<file path="config.mk">
export PLATFORM = asap7
export DESIGN_NAME = fib_seq_ctrl
export DESIGN_NICKNAME = d
export VERILOG_FILES = /design/src/rtl/fib_pkg.sv /design/src/rtl/fib_acc.sv /design/src/rtl/fib_seq_ctrl.sv
export SDC_FILE = /design/constraint.sdc
export NUM_CORES = 1
export LEC_CHECK = 0
export BUFFER_PORTS_ARGS = -buffer_cell BUFx2_ASAP7_75t_R
export CAP_MARGIN = 20
export CORE_MARGIN = 0.75
export CORE_UTILIZATION = 40
export CORNER = TC
export CTS_BUF_LIST = BUFx2_ASAP7_75t_R BUFx4_ASAP7_75t_R BUFx8_ASAP7_75t_R
export CTS_CLUSTER_SIZE = 16
export DETAILED_ROUTE_END_ITERATION = 12
export GPL_TIMING_DRIVEN = 0
export PLACE_DENSITY_LB_ADDON = 0.12
export SETUP_SLACK_MARGIN = 20.0
export SKIP_LAST_GASP = 1
export SLEW_MARGIN = 20
export SYNTH_ARGS = -nofsm -noshare
export SYNTH_HDL_FRONTEND = slang
export SYNTH_SLANG_ARGS = --single-unit
</file>
<file path="constraint.sdc">
# times in ps, capacitances in fF
create_clock -name clk -period 370 [get_ports clk]
set_input_delay 92.5 -clock clk [delete_from_list [all_inputs] [get_ports clk]]
set_output_delay 92.5 -clock clk [all_outputs]
set_load 1 [all_outputs]
</file>
<file path="src/rtl/fib_pkg.sv">
// Shared definitions for the Fibonacci sequencer: state encodings, default widths
// and the ins/modes encodings agreed with the count ALU.
package fib_pkg;

  localparam int N_W_DEF = 3;
  localparam int R_W_DEF = 8;

  typedef enum logic [1:0] {
    S_IDLE = 2'd0,
    S_LOAD = 2'd1,
    S_RUN  = 2'd2,
    S_DONE = 2'd3
  } state_t;

  localparam logic INS_LOAD  = 1'b1;
  localparam logic INS_DEC   = 1'b0;
  localparam logic MODES_CMP = 1'b1;
  localparam logic MODES_OFF = 1'b0;

endpackage

</file>
<file path="src/rtl/fib_acc.sv">
// Fibonacci accumulator pair (a, b): init loads (0,1), step advances one term.
// FIB_OVF_EN adds saturating b with overflow flags that follow b into a.
module fib_acc
  import fib_pkg::*;
#(
  parameter int R_W = R_W_DEF
) (
  input  logic           clk,
  input  logic           rst_n,
  input  logic           i_init,
  input  logic           i_step,
  output logic [R_W-1:0] o_a
`ifdef FIB_OVF_EN
  ,
  output logic           o_a_ovf
`endif
);

  logic [R_W-1:0] r_a;
  logic [R_W-1:0] r_b;

`ifdef FIB_OVF_EN
  logic [R_W:0] w_sum;
  logic         w_b_sat;
  logic         r_a_ovf;
  logic         r_b_ovf;

  assign w_sum   = {1'b0, r_a} + {1'b0, r_b};
  // Once b has saturated it stays pinned at all ones.
  assign w_b_sat = w_sum[R_W] | r_b_ovf;

  always_ff @(posedge clk or negedge rst_n) begin
    if (!rst_n) begin
      r_a     <= '0;
      r_b     <= '0;
      r_a_ovf <= 1'b0;
      r_b_ovf <= 1'b0;
    end else if (i_init) begin
      r_a     <= '0;
      r_b     <= {{(R_W-1){1'b0}}, 1'b1};
      r_a_ovf <= 1'b0;
      r_b_ovf <= 1'b0;
    end else if (i_step) begin
      r_a     <= r_b;
      r_b     <= w_b_sat ? {R_W{1'b1}} : w_sum[R_W-1:0];
      r_a_ovf <= r_b_ovf;
      r_b_ovf <= w_b_sat;
    end
  end

  assign o_a_ovf = r_a_ovf;
`else
  logic [R_W-1:0] w_sum;

  assign w_sum = r_a + r_b;

  always_ff @(posedge clk or negedge rst_n) begin
    if (!rst_n) begin
      r_a <= '0;
      r_b <= '0;
    end else if (i_init) begin
      r_a <= '0;
      r_b <= {{(R_W-1){1'b0}}, 1'b1};
    end else if (i_step) begin
      r_a <= r_b;
      r_b <= w_sum;
    end
  end
`endif

  assign o_a = r_a;

endmodule

</file>
<file path="src/rtl/fib_seq_ctrl.sv">
// Fibonacci sequencer driving the count ALU; F(n) with a done pulse n+3 cycles after accept,
// start is ignored while busy (no queueing). FIB_OVF_EN enables saturation and the sticky ovf port.
module fib_seq_ctrl
  import fib_pkg::*;
#(
  parameter int N_W = N_W_DEF,
  parameter int R_W = R_W_DEF
) (
  input  logic           clk,
  input  logic           rst_n,
  input  logic           start,
  input  logic [N_W-1:0] n,
  output logic           busy,
  output logic           done,
  output logic [R_W-1:0] result,
`ifdef FIB_OVF_EN
  output logic           ovf,
`endif
  output logic [N_W-1:0] alu_n,
  output logic [N_W-1:0] alu_ts,
  output logic           alu_ins,
  output logic           alu_modes,
  input  logic [N_W-1:0] alu_dec,
  input  logic           alu_lt
);

  state_t         r_state;
  logic [N_W-1:0] r_n_q;
  logic [N_W-1:0] r_ts;
  logic           r_busy;
  logic           r_done;
  logic [R_W-1:0] r_result;
  logic           r_ins;
  logic           r_modes;
  logic [R_W-1:0] w_a;
  logic           w_init;
  logic           w_step;

  assign w_init = (r_state == S_LOAD);
  assign w_step = (r_state == S_RUN) && !alu_lt;

`ifdef FIB_OVF_EN
  logic w_a_ovf;
  logic r_ovf;

  fib_acc #(.R_W(R_W)) u_acc (
    .clk     (clk),
    .rst_n   (rst_n),
    .i_init  (w_init),
    .i_step  (w_step),
    .o_a     (w_a),
    .o_a_ovf (w_a_ovf)
  );

  always_ff @(posedge clk or negedge rst_n) begin
    if (!rst_n) begin
      r_ovf <= 1'b0;
    end else if (r_state == S_IDLE && start) begin
      r_ovf <= 1'b0;
    end else if (r_state == S_RUN && alu_lt) begin
      r_ovf <= r_ovf | w_a_ovf;
    end
  end

  assign ovf = r_ovf;
`else
  fib_acc #(.R_W(R_W)) u_acc (
    .clk    (clk),
    .rst_n  (rst_n),
    .i_init (w_init),
    .i_step (w_step),
    .o_a    (w_a)
  );
`endif

  // ts only ever takes the ALU's answer: load of n_q in LOAD, ts-1 in RUN.
  always_ff @(posedge clk or negedge rst_n) begin
    if (!rst_n) begin
      r_state  <= S_IDLE;
      r_n_q    <= '0;
      r_ts     <= '0;
      r_busy   <= 1'b0;
      r_done   <= 1'b0;
      r_result <= '0;
      r_ins    <= INS_DEC;
      r_modes  <= MODES_OFF;
    end else begin
      case (r_state)
        S_IDLE: begin
          if (start) begin
            r_n_q   <= n;
            r_busy  <= 1'b1;
            r_ins   <= INS_LOAD;
            r_modes <= MODES_OFF;
            r_state <= S_LOAD;
          end
        end
        S_LOAD: begin
          r_ts    <= alu_dec;
          r_ins   <= INS_DEC;
          r_modes <= MODES_CMP;
          r_state <= S_RUN;
        end
        S_RUN: begin
          if (alu_lt) begin
            r_result <= w_a;
            r_done   <= 1'b1;
            r_modes  <= MODES_OFF;
            r_state  <= S_DONE;
          end else begin
            r_ts <= alu_dec;
          end
        end
        S_DONE: begin
          r_done  <= 1'b0;
          r_busy  <= 1'b0;
          r_state <= S_IDLE;
        end
        default: r_state <= S_IDLE;
      endcase
    end
  end

  assign busy      = r_busy;
  assign done      = r_done;
  assign result    = r_result;
  assign alu_n     = r_n_q;
  assign alu_ts    = r_ts;
  assign alu_ins   = r_ins;
  assign alu_modes = r_modes;

endmodule
</file>
==> metrics.csv, run 1 <==
stage;metric;value;unit
global_route;m4_usage;2.28;%
setup_path;crit_cells;8;
setup_path;crit_family;flip-flops;
power;p_leak;21.5;nW
sta;setup_violations;0;
power;ir_worst_vdd;2.76;mV
place;dp_hpwl;313;um
clock_tree;cts_root_buf;BUFx2;
layout;drive_gt1_share;34.2;%
setup_path;slowest_stage;DFFASRHQNx1;
global_route;grt_pass1_wl;750;um
setup_path;crit_buf_inv;0;
setup_path;rr_worst_depth;8;
layout;multi_input_area;11.8;um^2
layout;areaGrowthSynthToFinish;21.2;%
yosys;synthArstFlopShare;100;%
layout;final_common_cell;BUFx2;
sta;finalClockSkew;5.22;ps
detailed_routing;wire_per_inst;1.42;um
detailed_routing;viasPerCell;5.69;
setup_path;arrival;355;ps
layout;design_area;34.0;um^2
power;cellPowerDensity;17900;nW/um^2
detailed_routing;drt_iter0_markers;14;
global_route;busiest_layer;M2;
setup_path;critPathLaunch;u_acc.o_a[0];
global_route;grt_pass1_vias;1629;
detailed_routing;vias;1803;
global_route;use_m3;11.5;%
layout;regArea;13.6;um^2
clock_tree;cts_resized;0;
sta;max_freq;3150;MHz
global_route;grt.total_usage;6.11;%
die;fp.dieArea;97.4;um^2
place;place.gp.congestion;0.492;
status;status;finished, final reports clean;
sta;rsz0062_at_grt;no;
yosys;synth.distinct_cells;33;
min_path;hold_path_class;in -> reg;
clock_tree;postCtsHoldBufs;0;
setup_path;reg2reg_slack;52;ps
clock_tree;cts_buffers;5;
clock_tree;clk_path_buf_depth;2;
detailed_routing;antenna_left;0;
global_route;grt_max_degree;37;
layout;nets;267;
setup_path;endpoint_kind;flop;
yosys;synthCells;187;
global_route;m2_usage;14.0;%
setup_path;worstReg2RegStart;u_acc.o_a[0];
die;ios;28;
sta;setup_tns;0;ps
setup_path;max_stage_delay;89;ps
clock_tree;clk_pin_slew;35;ps
layout;final_cell_mix;45 x BUFx2, 36 x DFFASRHQNx1, 36 x TIEHIx1;
die;die-width;9.87;um
place;dpl.cell_count;309;
die;fp.coreArea;67.4;um^2
clock_tree;clock-sinks;36;
layout;instances_no_fill;317;
setup_path;path_cells;NOR2x1 -> FAx1 -> MAJx2 -> OA221x2 -> AOI211x1 -> XNOR2x2 -> OAI21x1 -> AO21x1;
sta;timing.final.crit_share;85.9;%
layout;fillers;384;
yosys;synthXorXnorAreaFrac;4.74;%
sta;hold_viol_final;0;
die;start_util;41.6;%
setup_path;endpoint;u_acc.r_b[6];
yosys;synth_ff_type;DFFASRHQNx1;
clock_tree;cts_tree;done;
sta;maxSlewHeadroom;45.0;%
layout;antenna_cells;0;
sta;fin_crit;318;ps
detailed_routing;routed_wl;450;um
place;portBuffers;27;
setup_path;critPathLaunchType;flop;
yosys;yosys_warnings;1;
run;max_cap_viol_count;0;
yosys;synth_area_leaders;DFFASRHQNx1 49%, INVx1 4.5%, AO21x1 4.4%;
yosys;synth_area_leader_cell;DFFASRHQNx1;
clock_tree;post-cts-setup-buffer-count;0;
yosys;yosysTopAreaCellShare;48.7;%
yosys;synth_seq_cells;36;
detailed_routing;drc;0;
yosys;yosys.area_share.adder;2.60;%
yosys;synth-compound-area-share;21.8;%
die;die_h;9.87;um
place;place_area;33.3;um^2
global_route;overflow;0;
clock_tree;clk_latency;54;ps
clock_tree;h-tree-depth;2;
yosys;synth_comb_area_leader;compound AO/OA/AOI/OAI gates;
die;rows;30;
sta;tightest_slew;176;ps
setup_path;r2r-end;u_acc.r_b[6];
yosys;synth_simple_gate_area_share;13.0;%
yosys;ys_seq_area_share;48.7;%
yosys;syn_avg_cell_area;0.150;um^2
setup_path;path_class;reg -> reg;
setup_path;crit_fanout;6;
sta;slew_viol_final;0;
yosys;synth_area;28.0;um^2
setup_path;critical_path_required;407;ps
detailed_routing;drt_first_pass_iters;2;
## area by class of cell
class | instances | share of cell area [%]
clock buffer | 7 | 1.80
sequential | 36 | 40.2
multi-input combinational | 106 | 34.7
inverter | 29 | 3.74
tie | 36 | 4.64
timing repair buffer | 27 | 5.80
clock inverter | 1 | 0.258
tap | 60 | 5.15
buffer | 15 | 3.69
## worst min-delay path by stage
stage	startpoint	endpoint	cells past startpoint
floorplan	alu_modes	alu_modes	1
global placement	alu_modes	alu_modes	1
detailed placement	alu_modes	alu_modes	1
CTS	alu_dec[0]	alu_ts[0]	2
global route	alu_dec[0]	alu_ts[0]	2
finish	alu_dec[0]	alu_ts[0]	2
## where the power goes
part / leakage, nW / total (mW) / internal (mW) / switching (mW)
logic: 14.7 / 0.323 / 0.165 / 0.158
registers: 6.04 / 0.220 / 0.184 / 0.0361
clock network: 0.750 / 0.0662 / 0.0267 / 0.0395
## layer usage
layer,up-vias,wire [um]
M1,704,-
M2,1016,190
M3,63,214
M4,20,30
M5,0,15
M6,0,0
M7,-,0
## Yosys cell counts (2+ instances only)
cell type / instances
OAI21x1: 6
BUFx6f: 2
OAI22x1: 7
XNOR2x2: 4
NAND2x1: 10
XNOR2x1: 3
INVx1: 29
BUFx2: 12
AND3x1: 8
OR2x2: 4
OA21x2: 12
MAJx2: 4
AO22x1: 2
OR3x1: 5
AND2x2: 7
NOR2x1: 4
AOI21x1: 4
AO21x1: 14
DFFASRHQNx1: 36
## flip-flops by register name (all words and copies together) (netlist names)
name       cells
result         8
u_acc.o_a      8
u_acc.r_b      8
alu_n          3
alu_ts         3
r_state        2
alu_ins        1
alu_modes      1
busy           1
done           1
## worst reg2reg max path, stage delays in order, from the launching register on
cell and delay, ps:
DFFASRHQNx1 89, NOR2x1 25, FAx1 29, MAJx2 38, OA221x2 33, AOI211x1 17, XNOR2x2 40, OAI21x1 13
AO21x1 20
## through the flow
stage	power [mW]	util (%)	worst slack, ps	hold WS (ps)
4_1_cts	0.614	50.4	48.8	50.9
6_report	0.609	50.4	52.1	52.7
3_5_place_dp	0.549	49.4	56.4	58.5
2_1_floorplan	0.488	-	72.7	56.0
5_1_grt	0.637	50.4	42.0	47.3
3_3_place_gp	0.547	49.4	57.0	57.7
## cell families after synthesis
family / after synthesis
AOI/OAI and AO/OA: 52
adders and majority gates: 5
other: 1
xor gates and xnor gates: 8
buffers and inverters: 44
DFF: 36
and+or+nand+nor: 41
No activity file was read; power rests on OpenSTA's default activity.
==> inputs of run 2 (changes only) <==
- CORE_UTILIZATION: 40 -> 39
==> metrics.csv, run 2 (synthesized netlist as in run 1, its figures left out) <==
stage;metric;value;unit
setup_path;critPathLaunchType;flop;
die;die_h;9.97;um
sta;finalClockSkew;4.94;ps
sta;timing.final.crit_share;87.4;%
setup_path;endpoint;u_acc.r_b[6];
clock_tree;cts_tree;done;
detailed_routing;antenna_left;0;
status;status;finished, final reports clean;
power;p_leak;21.3;nW
power;swShare;39.2;%
layout;areaGrowthSynthToFinish;21.0;%
detailed_routing;wire_per_inst;1.43;um
power;cellPowerDensity;17700;nW/um^2
detailed_routing;drc;0;
sta;hold_viol_final;0;
power;seqPwrFrac;36.7;%
place;dp_hpwl;323;um
setup_path;arrival;361;ps
die;die-width;9.97;um
layout;instances_no_fill;319;
run;max_cap_viol_count;0;
clock_tree;cts_buffers;5;
power;switchingPower;235;uW
detailed_routing;viasPerCell;5.62;
die;rows;31;
layout;final_common_cell;BUFx2;
clock_tree;post-cts-setup-buffer-count;0;
place;place.gp.congestion;0.488;
layout;antenna_cells;0;
setup_path;critical_path_required;408;ps
place;dp_slack;53.0;ps
sta;max_freq;3090;MHz
global_route;grt.total_usage;6.12;%
global_route;grt_pass1_wl;764;um
clock_tree;h-tree-depth;2;
global_route;overflow;0;
clock_tree;cts_root_buf;BUFx2;
sta;finalWorstSetupSlack;46.5;ps
die;fp.dieArea;99.5;um^2
power;power_frac_comb;53.6;%
clock_tree;clk_pin_slew;37;ps
layout;fin_util;48.1;%
sta;maxSlewHeadroom;50.3;%
setup_path;path_class;reg -> reg;
setup_path;r2r-end;u_acc.r_b[6];
clock_tree;clock-sinks;36;
sta;setup_tns;0;ps
layout;nets;267;
die;ios;28;
sta;setup_violations;0;
layout;final_cell_mix;44 x BUFx2, 36 x DFFASRHQNx1, 36 x TIEHIx1;
power;ir_worst_vdd;2.68;mV
detailed_routing;routed_wl;457;um
die;start_util;39.7;%
detailed_routing;drt_first_pass_iters;2;
global_route;grt_pass1_vias;1697;
power;p_int;366;uW
detailed_routing;drt_iter0_markers;17;
setup_path;critPathLaunch;u_acc.o_a[0];
clock_tree;clk_path_buf_depth;2;
sta;fin_crit;324;ps
setup_path;worstReg2RegStart;u_acc.o_a[0];
min_path;hold_path_class;in -> reg;
sta;tightest_slew;159;ps
setup_path;crit_fanout;6;
setup_path;endpoint_kind;flop;
clock_tree;postCtsHoldBufs;0;
power;clock_power_share;9.7;%
clock_tree;cts_resized;0;
place;portBuffers;27;
layout;fillers;385;
setup_path;rr_worst_depth;8;
sta;slew_viol_final;0;
die;fp.coreArea;70.5;um^2
detailed_routing;vias;1794;
setup_path;reg2reg_slack;46;ps
global_route;grt_max_degree;37;
place;dpl.cell_count;311;
sta;rsz0062_at_grt;no;
clock_tree;clk_latency;54;ps
layout;drive_gt1_share;34.2;%
==> run 2: cell count changes in the layout (fill, tap and decap cells not counted) <==
cell | previous run | this run
INVx2 | 0 | 2
BUFx8 | 1 | 0
BUFx2 | 45 | 44
INVx4 | 1 | 0
INVx5 | 0 | 1
==> run 2: per-stage QoR <==
| stage | area [um^2] | total power [mW] | hold WS [ps] |
|---|---|---|---|
| 2_1_floorplan | 29.5 | 0.488 | 56.0 |
| 3_3_place_gp | 33.3 | 0.547 | 58.2 |
| 3_5_place_dp | 33.3 | 0.550 | 58.9 |
| 4_1_cts | 33.9 | 0.607 | 49.7 |
| 5_1_grt | 33.9 | 0.629 | 47.0 |
| 6_report | 33.9 | 0.601 | 51.1 |
==> run 2: area by class of cell <==
type	count	area [um^2]	area share, %
inverter	29	1.27	3.74
clock buffer	5	0.365	1.08
multi-input combinational	106	11.8	34.8
tap	62	1.81	5.33
tie	36	1.57	4.65
timing repair buffer	27	1.97	5.81
sequential	36	13.6	40.3
buffer	15	1.25	3.70
clock inverter	3	0.219	0.645
==> run 2: critical path, cell delays in order (launching register included) <==
cell	delay (ps)
DFFASRHQNx1	91
NOR2x1	24
FAx1	30
MAJx2	38
OA221x2	33
AOI211x1	18
XNOR2x2	40
OAI21x1	12
AO21x1	21
==> run 2: routing by layer <==
| metal | wire (um) | GRT usage, % |
|---|---|---|
| M7 | 0 | 0 |
| M6 | 0 | 0 |
| M5 | 14 | 1.89 |
| M4 | 29 | 2.14 |
| M3 | 222 | 12.0 |
| M2 | 190 | 14.0 |
==> run 2: worst min-delay path by stage <==
stage / from / to / slack [ps] / cells past startpoint
floorplan: alu_modes / alu_modes / 56 / 1
global placement: alu_modes / alu_modes / 58 / 1
detailed placement: alu_modes / alu_modes / 59 / 1
CTS: alu_dec[2] / alu_ts[2] / 50 / 2
global route: n[1] / alu_n[1] / 47 / 2
finish: n[1] / alu_n[1] / 51 / 2
==> run 2: power groups by stage <==
stage	combinational, mW	clock (mW)	sequential (mW)
5_1_grt	0.343	0.0626	0.224
3_3_place_gp	0.323	0	0.224
4_1_cts	0.326	0.0597	0.221
6_report	0.322	0.0585	0.220
3_5_place_dp	0.325	0	0.225
2_1_floorplan	0.268	0	0.220
